==> src/rtl/instruction_fetch.sv <==
// ============================================================================
// instruction_fetch : sequences a program out of a synchronous instruction BRAM into the CLP
// Rev 1.0 | optional watchdog enabled by defining INSTR_WATCHDOG_EN
// ============================================================================
`default_nettype none

module instruction_fetch #(
    parameter int ADDR_WIDTH = 8,
    parameter int WDT_LIMIT  = 65535
) (
    input  logic                  clk,
    input  logic                  rst,
    input  logic                  start,
    input  logic [ADDR_WIDTH-1:0] instr_num,
    output logic [ADDR_WIDTH-1:0] inst_mem_addr,
    input  logic [63:0]           inst_mem_dout,
    output logic [63:0]           instruction,
    output logic                  CLP_enable,
    input  logic                  CLP_done,
    output logic                  busy,
    output logic                  program_done,
    output logic                  timeout_err
);

    typedef enum logic [2:0] {
        IDLE      = 3'd0,
        FETCH     = 3'd1,
        WAIT_DATA = 3'd2,
        ISSUE     = 3'd3,
        EXEC      = 3'd4,
        DONE      = 3'd5
    } state_t;

    state_t                state;
    logic [ADDR_WIDTH-1:0] pc;
    logic [ADDR_WIDTH-1:0] last_pc;
    logic                  wdt_expired;

    // pc only changes on the transition into FETCH, so the BRAM sees a stable
    // address for the whole FETCH cycle and its data lands during WAIT_DATA.
    assign inst_mem_addr = pc;
    assign busy          = (state != IDLE);
    assign CLP_enable    = (state == ISSUE);
    assign program_done  = (state == DONE);

    always_ff @(posedge clk) begin
        if (rst) begin
            state       <= IDLE;
            pc          <= '0;
            last_pc     <= '0;
            instruction <= '0;
        end else begin
            case (state)
                IDLE: begin
                    if (start) begin
                        if (instr_num != '0) begin
                            last_pc <= instr_num - 1'b1;
                            pc      <= '0;
                            state   <= FETCH;
                        end else begin
                            state   <= DONE;
                        end
                    end
                end
                FETCH: begin
                    state <= WAIT_DATA;
                end
                WAIT_DATA: begin
                    instruction <= inst_mem_dout;
                    state       <= ISSUE;
                end
                ISSUE: begin
                    state <= EXEC;
                end
                EXEC: begin
                    // Completion wins over a watchdog expiry on the same cycle.
                    if (CLP_done) begin
                        if (pc == last_pc) begin
                            state <= DONE;
                        end else begin
                            pc    <= pc + 1'b1;
                            state <= FETCH;
                        end
                    end else if (wdt_expired) begin
                        state <= DONE;
                    end
                end
                DONE: begin
                    state <= IDLE;
                end
                default: begin
                    state <= IDLE;
                end
            endcase
        end
    end

`ifdef INSTR_WATCHDOG_EN
    localparam logic [15:0] WDT_LAST = 16'(WDT_LIMIT - 1);

    logic [15:0] wdt_cnt;
    logic        wdt_err;

    assign wdt_expired = (wdt_cnt == WDT_LAST);
    assign timeout_err = wdt_err;

    always_ff @(posedge clk) begin
        if (rst) begin
            wdt_cnt <= '0;
            wdt_err <= 1'b0;
        end else begin
            if (state == ISSUE) begin
                wdt_cnt <= '0;
            end else if (state == EXEC) begin
                wdt_cnt <= wdt_cnt + 16'd1;
            end
            if ((state == EXEC) && !CLP_done && wdt_expired) begin
                wdt_err <= 1'b1;
            end
        end
    end
`else
    assign wdt_expired = 1'b0;
    assign timeout_err = 1'b0;
`endif

endmodule

`default_nettype wire

==> config.mk <==
export PLATFORM = ihp-sg13g2
export DESIGN_NAME = instruction_fetch
export DESIGN_NICKNAME = d
export VERILOG_FILES = /design/src/rtl/instruction_fetch.sv
export SDC_FILE = /design/constraint.sdc
export NUM_CORES = 1
export LEC_CHECK = 0
export BUFFER_PORTS_ARGS = -buffer_cell sg13g2_buf_2
export CORE_AREA = 22 22 151 154
export DETAILED_ROUTE_END_ITERATION = 8
export DIE_AREA = 0 0 173 176
export PLACE_DENSITY = 0.76
export RECOVER_POWER = 25
export SETUP_SLACK_MARGIN = 0.4
export SLEW_MARGIN = 20
export SYNTH_ARGS = -nofsm -noshare
export SYNTH_HDL_FRONTEND = slang
export SYNTH_SLANG_ARGS = --single-unit
==> constraint.sdc <==
create_clock -name clk -period 1.22 [get_ports clk]
set_input_delay 0.244 -clock clk [delete_from_list [all_inputs] [get_ports clk]]
set_output_delay 0.244 -clock clk [all_outputs]
set_load 0.005 [all_outputs]
==> key figures, run 1 <==
Status
  – Run status: finished with violations
  – Failing checks: max-fanout violations

STA
  – Unrepaired setup endpoints after global routing: true
  – Least-Margin Pin Slew: roughly 0.26 ns
  – Final Max Tran Viols: 0
  – Final setup viols: 0
  – Skew final: slightly above 0.004 ns
  – Hold Vio Cnt, Final: 0
  – Tcrit/Tclk final: 93.0%
  – Maximum clock frequency: 0.882 GHz
  – Max-fanout violation count: 1
  – Final TNS setup: 0 ns
  – Max_slew headroom: 89.6%
  – Setup WS post-layout: ~0.086 ns
  – Post-layout min period: about 1.1 ns

Pwr
  – Total power: 7120 uW
  – Max VDD drop: 6.42 mV
  – Power Density: 579 nW/um^2
  – Pleak: ~0.37 uW

Global route
  – First-pass GRT wire length: approximately 31,000 microns
  – GRT overflow: 0
  – Number of global-route vias before repair: 4,324
  – Total GRT Usage: 8.91%
  – Pin count of the biggest net entering global routing: 17
  – Initial antenna violation count: 0

Placement
  – DP HPWL: 14,700 microns
  – Cell count after placement: ~700
  – Post-Place Setup Slack: -0.0234 ns
  – IO buf count: 150
  – RD Place Congestion: 0.597

Layout
  – Ant diodes: 0
  – Share of cells above drive strength 1: 43.0%
  – Fill count: roughly 750
  – Nets: 914
  – Synthesis-to-finish area growth: 69.2%
  – Layout Cells excl Fill: around 850

Logic synthesis
  – Most frequent cell after synthesis: nand2_1
  – Post-synth top area share: 56.0%
  – Synth top cells by count: nand2_1, dfrbpq_1, a21oi_1
  – Cells after synthesis: 440
  – Mapped Area: 7260 sq um
  – Cell type with the largest total area after synthesis: dfrbpq_1
  – Ranking of synthesized cells by area: dfrbpq_1, nand2_1, a21oi_1
  – Syn Area/Cell: 16.5 sq um
  – Primary FF master, synth: dfrbpq_1
  – Synth unique cells: 29
  – Synthesis Warnings: 1
  – #FFs+latches synth: 83
  – Sequential area share after synthesis: between 50% and 60%

Worst setup path
  – Worst Setup Path Type: flop to output port
  – Worst Path Arrival: 0.89 ns
  – Startpoint Class: flop
  – Worst Path Required: 0.98 ns
  – CP Max Fanout: 5
  – Worst setup EP type: output port

Flow run
  – # Max-Cap Violations: 0

Floorplanning
  – Die X: 173 microns
  – # IOs: 152
  – Die H: 176 microns
  – Placement row count: 34
  – DIE AREA: 30,400 sq um
  – Initial core utilization: between 40% and 50%
  – Well-tap cell count: 0
  – Core area: 16,500 sq um

Drt
  – Vias per cell: 5.09
  – DR vias: between 4,000 and 5,000
  – DRC: 0
  – DRT Wirelength: 21,100 microns
  – DR iter-0 viols: 194
  – Pre-antenna DRT Iters: 4
  – Post-route ant nets: 0
  – WL/cell: 24.8 microns

Clock network
  – Clk buf depth: 2
  – TritonCTS Buffers: 17
  – Post-CTS Hold Buffers: 0
  – CTS tree: built
  – Clock tree root driver cell: buf_4
  – Worst skew pair latency: 0.33 ns
  – Clk slew on worst S/H paths: 0.04 ns
  – H-tree depth: 4
  – Clock Sink Count: 83

Worst hold path
  – Hold Path Class: input port to flop
[metrics by stage]
step | hold WS (ns) | area, sq um | util, %
final | 0.0805 | 12300 | 74.3
after CTS | 0.0663 | 11700 | 70.7
after global routing | 0.0502 | 12300 | 74.3
after detailed placement | 0.289 | 9590 | 58.0
after global placement | 0.284 | 9590 | 58.0
after floorplan | 0.283 | 8280 | -
[layout make-up]
class | instances | area, sq um | share of cell area, %
Sequential cell | 83 | 4100 | 33.4
Clock buffer | 17 | 392 | 3.19
Clock inverter | 13 | 70.8 | 0.576
Timing Repair Buffer | 327 | 3630 | 29.5
Multi-Input combinational cell | 318 | 3440 | 28.0
Inverter | 7 | 39.9 | 0.325
Tie cell | 84 | 610 | 4.96
[placed cells by master (no fill, tap or decap), types with 7 or more instances in the layout]
cell type,instances
nand2_1,67
buf_4,8
buf_1,152
tiehi,83
inv_1,19
nand4_1,9
nor3_2,11
buf_8,38
dfrbpq_1,62
a21oi_1,16
dfrbpq_2,21
xor2_1,7
and2_1,11
nor2_1,9
o21ai_1,12
nor3_1,7
nand2_2,70
a21oi_2,54
buf_16,16
buf_2,130
[repair_timing]
item                       4_1_cts  5_1_grt
pin swaps                       24       19
setup endpoints to repair      156      157
setup buffers                   85       37
resized for setup              141       59
[registers in the layout (all words and copies together), names as in the netlist]
signal         cells
instruction       64
state              3
inst_mem_addr      8
last_pc            8
[cell families (layout without fill, tap and decap cells)]
logic type	after synthesis	after routing	synth area share, %
other	2	84	0.200
AOI/OAI and AO/OA	86	86	11.0
DFF	83	83	56.0
buffers and inverters	37	364	5.85
and+or+nand+nor	222	222	24.9
xor gates and xnor gates	10	10	2.00
[power by group]
| group | switching (uW) | internal, uW |
|---|---|---|
| clock | 770 | 1020 |
| sequential | 67.4 | 3930 |
| combinational | 597 | 735 |
[worst max-delay path, stage by stage, from the launching register on]
cell and delay (ns):
dfrbpq_2 0.22, nor2b_2 0.14, and2_2 0.13, buf_2 0.08
[worst paths after layout]
check | from | end | slack, ns | cells after the start
setup / recovery | state[1]$_SDFFE_PP0P_ | CLP_enable | 0.09 | 3
hold / removal | inst_mem_dout[45] | instruction[45]$_SDFFE_PP0P_ | 0.08 | 3
setup reg to reg | state[1]$_SDFFE_PP0P_ | instruction[57]$_SDFFE_PP0P_ | 0.10 | 9
hold reg to reg | instruction[14]$_SDFFE_PP0P_ | instruction[14]$_SDFFE_PP0P_ | 0.31 | 2
[metal layers]
metal / share of wire (%) / wire, microns / global-route usage (%)
Metal2: 55 / 11700 / 23.4
Metal3: 42 / 8870 / 13.5
Metal4: 2.4 / 495 / 0
Metal5: 0.043 / 9 / 0
No activity file was read; power rests on OpenSTA's default activity.
==> run 2, diff against run 1 <==
REMOVE_ABC_BUFFERS = 1   (was default)
==> run 2 against run 1 <==
Compared with the run above: the flow still finishes with violations (max-fanout violations); sequential cell count unchanged; die area unchanged; sequential share of layout area decreased by 1.4 points; first-iteration DRC count increased by 74%; clock skew increased by 0.0060 ns; register-to-register slack got worse by 0.07 ns; wire length increased by 20%; highest routed layer unchanged; combinational power increased by 15%; worst hold slack got worse by 0.0042 ns.
==> key figures, run 2 (synthesis results as in run 1) <==
Worst hold path
  – Hold Path Class: input port to flop (unchanged)

Drt
  – Vias per cell: 5.60 (was 5.09)
  – WL/cell: 29.7 microns (was 24.8 microns)
  – DR iter-0 viols: 337 (was 194)
  – Post-route ant nets: 0 (unchanged)
  – DRC: 0 (unchanged)
  – DR vias: 4,784 (was 4,323)
  – DRT Wirelength: 25,400 microns (was 21,100 microns)
  – Pre-antenna DRT Iters: 4 (unchanged)

Worst setup path
  – CP most frequent cell: buf_8
  – Worst flop-to-flop path startpoint: state[2]$_SDFFE_PP0P_ (was state[1]$_SDFFE_PP0P_)
  – Crit path capture: program_done (was CLP_enable)
  – Worst Path Required: 0.98 ns (about the same)
  – Startpoint Class: flop (unchanged)
  – Worst setup EP type: output port (unchanged)
  – R2r worst-path depth: 10 (was 9)
  – CP max stage cell: dfrbpq_2 (unchanged)
  – R2R setup slack: 0.03 ns (was 0.10 ns)
  – CP Max Fanout: 4 (was 5)
  – Crit. Startpoint: state[2]$_SDFFE_PP0P_ (was state[1]$_SDFFE_PP0P_)
  – Worst path cell trace: buf_8 > buf_8 > nor2b_1 > and2_1 > buf_2 (was nor2b_2 > and2_2 > buf_2)
  – Worst Setup Path Type: flop to output port (unchanged)
  – Reg-to-reg endpoint: instruction[0]$_SDFFE_PP0P_ (was instruction[57]$_SDFFE_PP0P_)
  – Worst Path Arrival: 0.95 ns (was 0.89 ns)
  – CP max stage delay: 0.20 ns (was 0.22 ns)

STA
  – Maximum clock frequency: 0.836 GHz (was 0.882 GHz)
  – Max_slew headroom: 88.4% (was 89.6%)
  – Max-fanout violation count: 1 (unchanged)
  – Hold Vio Cnt, Final: 0 (unchanged)
  – Least-Margin Pin Slew: 0.290 ns (was 0.261 ns)
  – Tcrit/Tclk final: 98.1% (was 93.0%)
  – Final Max Tran Viols: 0 (unchanged)
  – Skew final: 0.0101 ns (was 0.00410 ns)
  – Unrepaired setup endpoints after global routing: true (unchanged)
  – Final setup viols: 0 (unchanged)
  – Post-layout min period: 1.20 ns (was 1.13 ns)

Floorplanning
  – Die X: 173 microns (unchanged)
  – Initial core utilization: 43.9% (unchanged)
  – # IOs: 152 (unchanged)
  – Placement row count: 34 (unchanged)
  – DIE AREA: 30,400 sq um (unchanged)
  – Die H: 176 microns (unchanged)
  – Well-tap cell count: 0 (unchanged)
  – Core area: 16,500 sq um (unchanged)

Global route
  – Initial antenna violation count: 0 (unchanged)
  – Number of global-route vias before repair: 4,412 (was 4,324)
  – First-pass GRT wire length: 32,500 microns (was 30,700 microns)
  – GRT overflow: 0 (unchanged)
  – Pin count of the biggest net entering global routing: 17 (unchanged)
  – Total GRT Usage: 9.66% (was 8.91%)

Placement
  – DP HPWL: 14,600 microns (was 14,700 microns)
  – RD Place Congestion: 0.602 (was 0.597)
  – IO buf count: 150 (unchanged)
  – Cell count after placement: 703 (was 697)

Layout
  – Ant diodes: 0 (unchanged)
  – Synthesis-to-finish area growth: 78.8% (was 69.2%)
  – Final core occ: 78.5% (was 74.3%)
  – Nets: 919 (was 914)
  – Number of flip-flops in the largest register: 64 (unchanged)
  – Most frequent cells in the layout: buf_2, buf_1, tiehi (was buf_1, buf_2, tiehi)
  – Share of cells above drive strength 1: 49.8% (was 43.0%)
  – Most common cell after layout, fill and taps aside: buf_2 (was buf_1)
  – Layout Cells excl Fill: 854 (was 849)
  – Fill count: 604 (was 752)
  – Reg with most FFs: instruction (unchanged)

Clock network
  – Clock tree root driver cell: buf_4 (unchanged)
  – Clk buf depth: 2 (unchanged)
  – Worst skew pair latency: 0.34 ns (was 0.33 ns)
  – TritonCTS Buffers: 17 (unchanged)
  – H-tree depth: 4 (unchanged)
  – Clock Sink Count: 83 (unchanged)
  – CTS tree: built (unchanged)
  – Post-CTS Hold Buffers: 0 (unchanged)
  – Clk slew on worst S/H paths: 0.04 ns (about the same)

Pwr
  – Power Density: 568 nW/um^2 (was 579 nW/um^2)
  – Max VDD drop: 11.5 mV (was 6.42 mV)
  – Pleak: 0.368 uW (was 0.369 uW)
  – Total power: 7380 uW (was 7120 uW)

Status
  – Run status: finished with violations (unchanged)
  – Failing checks: max-fanout violations (unchanged)

Flow run
  – # Max-Cap Violations: 0 (unchanged)
## run 2: cell count changes in the layout (fill, tap and decap cells not counted), moves of 4 or more
cell      change
a21oi_2      -10
buf_4         -5
dfrbpq_1     -26
nor3_2        -4
buf_1        -33
buf_16        +5
buf_2         +7
nand2_2       +9
a21oi_1      +10
buf_8        +31
dfrbpq_2     +26
nand2_1       -9
nor3_1        +4
## run 2: worst min-delay path by stage
stage / startpoint / endpoint / slack (ns) / cells after the start
4_1_cts: inst_mem_dout[1] / instruction[1]$_SDFFE_PP0P_ / 0.06 / 3
5_1_grt: inst_mem_dout[28] / instruction[28]$_SDFFE_PP0P_ / 0.04 / 3
3_3_place_gp: instruction[0]$_SDFFE_PP0P_ / instruction[0]$_SDFFE_PP0P_ / 0.29 / 2
2_1_floorplan: last_pc[1]$_SDFFE_PP0P_ / last_pc[1]$_SDFFE_PP0P_ / 0.28 / 2
6_report: inst_mem_dout[21] / instruction[21]$_SDFFE_PP0P_ / 0.08 / 3
3_5_place_dp: instruction[1]$_SDFFE_PP0P_ / instruction[1]$_SDFFE_PP0P_ / 0.29 / 2
## run 2: final cells by class
type / instances / area [sq um] / share of cell area [%]
repair buffers: 332 / 4340 / 33.4
flip-flops and latches: 83 / 4150 / 32.0
multi-input cells: 318 / 3370 / 26.0
tie cells: 84 / 610 / 4.70
clock buffers: 17 / 392 / 3.02
clock inverters: 13 / 70.8 / 0.545
inverters: 7 / 39.9 / 0.308
## run 2: critical path: cells and delay by family (launching register included)
family,cells,cell delay (ns)
buf+inv,3,0.22
flops,1,0.20
simple gates,2,0.19
## run 2: repair_timing
| action | in CTS | in global routing |
|---|---|---|
| setup buffers | 85 | 36 |
| pin swaps | 77 | 23 |
| endpoints found under the setup margin | 157 | 156 |
| resized for setup | 255 | 84 |
## run 2: where the power goes
part / internal (uW) / switching, uW
logic: 873 / 657
clock network: 1020 / 800
registers: 3940 / 83.2
## run 2: per-layer routing
layer / global-route usage (%) / vias to the layer above / wire [microns] / share of wire [%]
Metal1: - / 2273 / - / -
Metal2: 26.5 / 2253 / 14100 / 56
Metal3: 13.6 / 255 / 9500 / 37
Metal4: 0.315 / 3 / 1730 / 6.8
Metal5: 0 / - / 35 / 0.14
## run 2: stage by stage
stage / instance area, sq um / hold slack [ns] / setup WS (ns) / setup TNS, ns
floorplan: 7470 / 0.276 / -0.810 / -51.84
global placement: 9350 / 0.285 / -0.0297 / -0.130
detailed placement: 9350 / 0.287 / -0.0935 / -0.522
CTS: 12200 / 0.0581 / 0.0209 / 0
global route: 13000 / 0.0388 / -0.0307 / -0.0825
finish: 13000 / 0.0764 / 0.0235 / 0
==> run 3, diff against run 2 <==
CTS_BUF_LIST = sg13g2_buf_4   (was default)
==> run 3 against run 2 <==
Compared with the run above: the run still ends with max-fanout violations unresolved; count of clock-buffer cells in the layout did not move; critical endpoint unchanged; non-clock buffer count fell by 21; power fell by 11%.
==> key figures, run 3 (synthesis results as in run 1) <==
Worst setup path
  – Reg-to-reg endpoint: inst_mem_addr[0]$_SDFFE_PP0P_ (was instruction[0]$_SDFFE_PP0P_)
  – Worst setup EP type: output port (unchanged)
  – Worst Path Arrival: 0.92 ns (was 0.95 ns)
  – CP Max Fanout: 4 (unchanged)
  – R2R setup slack: 0.07 ns (was 0.03 ns)
  – Startpoint Class: flop (unchanged)
  – R2r worst-path depth: 6 (was 10)
  – Worst Path Required: 0.98 ns (about the same)
  – Worst flop-to-flop path startpoint: inst_mem_addr[0]$_SDFFE_PP0P_ (was state[2]$_SDFFE_PP0P_)
  – Worst Setup Path Type: flop to output port (unchanged)

Flow run
  – # Max-Cap Violations: 0 (unchanged)

Floorplanning
  – Well-tap cell count: 0 (unchanged)
  – Die H: 176 microns (unchanged)
  – Die X: 173 microns (unchanged)
  – Placement row count: 34 (unchanged)
  – Initial core utilization: 43.9% (unchanged)
  – Core area: 16,500 sq um (unchanged)
  – # IOs: 152 (unchanged)
  – DIE AREA: 30,400 sq um (unchanged)

Layout
  – Most frequent cells in the layout: buf_1, buf_2, tiehi (was buf_2, buf_1, tiehi)
  – Register Area: 4140 sq um (was 4150 sq um)
  – Fill count: 716 (was 604)
  – Nets: 898 (was 919)
  – Reg with most FFs: instruction (unchanged)
  – Synthesis-to-finish area growth: 68.3% (was 78.8%)
  – Ant diodes: 0 (unchanged)
  – Number of flip-flops in the largest register: 64 (unchanged)
  – Multi-input logic area: 3380 sq um (was 3370 sq um)
  – Most common cell after layout, fill and taps aside: buf_1 (was buf_2)
  – Share of cells above drive strength 1: 46.0% (was 49.8%)

Clock network
  – Worst skew pair latency: 0.29 ns (was 0.34 ns)
  – H-tree depth: 4 (unchanged)
  – Clock Sink Count: 83 (unchanged)
  – Post-CTS Hold Buffers: 0 (unchanged)
  – CTS tree: built (unchanged)
  – Clk slew on worst S/H paths: 0.05 ns (was 0.04 ns)
  – Clock tree root driver cell: buf_4 (unchanged)
  – TritonCTS Buffers: 17 (unchanged)
  – Clk buf depth: 2 (unchanged)

Global route
  – GRT overflow: 0 (unchanged)
  – Number of global-route vias before repair: 4,233 (was 4,412)
  – Pin count of the biggest net entering global routing: 17 (unchanged)
  – Global Route Metal4 Usage: 0.0901% (was 0.315%)
  – Metal3 Use GR: 13.0% (was 13.6%)
  – Metal2 usage: 24.7% (was 26.5%)
  – Total GRT Usage: 9.05% (was 9.66%)
  – Initial antenna violation count: 0 (unchanged)
  – First-pass GRT wire length: 30,800 microns (was 32,500 microns)
  – Most used routing layer: Metal2 (unchanged)

STA
  – Post-layout min period: 1.17 ns (was 1.20 ns)
  – Max_slew headroom: 90.1% (was 88.4%)
  – Least-Margin Pin Slew: 0.249 ns (was 0.290 ns)
  – Tcrit/Tclk final: 95.8% (was 98.1%)
  – Hold Vio Cnt, Final: 0 (unchanged)
  – Maximum clock frequency: 0.855 GHz (was 0.836 GHz)
  – Setup WS post-layout: 0.0511 ns (was 0.0235 ns)
  – Unrepaired setup endpoints after global routing: true (unchanged)
  – Skew final: 0.0104 ns (was 0.0101 ns)
  – Hold slack final: 0.117 ns (was 0.0764 ns)
  – Final setup viols: 0 (unchanged)
  – Final Max Tran Viols: 0 (unchanged)
  – Max-fanout violation count: 1 (unchanged)

Pwr
  – Pleak: 0.382 uW (was 0.368 uW)
  – Max VDD drop: 7.40 mV (was 11.5 mV)
  – Power Density: 538 nW/um^2 (was 568 nW/um^2)

Drt
  – Post-route ant nets: 0 (unchanged)
  – DR vias: 4,371 (was 4,784)
  – DR iter-0 viols: 256 (was 337)
  – Metal3 wire len: 8670 microns (was 9500 microns)
  – WL/cell: 26.7 microns (was 29.7 microns)
  – Routed wl Metal4: 796 microns (was 1730 microns)
  – Vias per cell: 5.25 (was 5.60)
  – Pre-antenna DRT Iters: 4 (unchanged)
  – DRT Wirelength: 22,200 microns (was 25,400 microns)
  – DRC: 0 (unchanged)
  – Metal2 wire length: 12,800 microns (was 14,100 microns)

Placement
  – IO buf count: 150 (unchanged)
  – Post-Place Setup Slack: -0.0935 ns (unchanged)
  – DP HPWL: 14,600 microns (unchanged)
  – RD Place Congestion: 0.602 (unchanged)

Worst hold path
  – Hold Path Class: input port to flop (unchanged)
  – Hold path start: inst_mem_dout[21] (unchanged)
  – WHS Endpoint: instruction[21]$_SDFFE_PP0P_ (unchanged)
  – Hold path depth: 3 (unchanged)

Status
  – Run status: finished with violations (unchanged)
  – Failing checks: max-fanout violations (unchanged)
run 3: cell count changes in the layout (fill, tap and decap cells not counted), sizes merged:
cell  before  now
buf      349  328
run 3: where the power goes:
part	total [uW]	switching [uW]	internal (uW)
combinational	1350	599	752
clock	1220	681	542
sequential	4000	74.6	3930
total	6570	1350	5220
run 3: layer usage:
| metal | vias to the layer above | share of wire (%) |
|---|---|---|
| Metal5 | - | 0 |
| Metal4 | 0 | 3.6 |
| Metal1 | 2222 | - |
| Metal3 | 144 | 39 |
| Metal2 | 2005 | 57 |
run 3: final cells by class:
cell class | instances | share of cell area (%)
Clock buffer | 17 | 2.02
Clock inverter | 13 | 0.579
Inverter | 7 | 0.327
Multi-Input combinational cell | 318 | 27.7
Sequential cell | 83 | 33.8
Tie cell | 84 | 4.99
Timing Repair Buffer | 311 | 30.6
run 3: critical path, cell delays in order, from the launching register on:
cell	delay (ns)
dfrbpq_2	0.21
buf_8	0.08
buf_8	0.06
nor2b_1	0.09
and2_1	0.11
buf_2	0.09
run 3: worst max-delay path by stage:
stage | start | endpoint | slack (ns)
CTS | state[2]$_SDFFE_PP0P_ | program_done | 0.06
finish | state[2]$_SDFFE_PP0P_ | program_done | 0.05
global route | state[2]$_SDFFE_PP0P_ | program_done | 0.004
global placement | instr_num[5] | inst_mem_addr[6]$_SDFFE_PP0P_ | -0.03
floorplan | state[1]$_SDFFE_PP0P_ | instruction[0]$_SDFFE_PP0P_ | -0.81
detailed placement | instr_num[5] | inst_mem_addr[7]$_SDFFE_PP0P_ | -0.09
run 3: timing repair:
action                     CTS  global route
resized for setup          243            70
setup endpoints to repair  139           157
setup buffers               61            39
pin swaps                   83            19
run 3: per-stage QoR:
step	power, uW	instances	area, sq um	setup TNS (ns)	utilization (%)
global route	6790	833	12200	0	73.9
global placement	4700	703	9350	-0.130	56.5
CTS	6410	794	11600	0	70.3
finish	6570	833	12200	0	73.9
detailed placement	4730	703	9350	-0.522	56.5
floorplan	4320	492	7470	-51.84	-
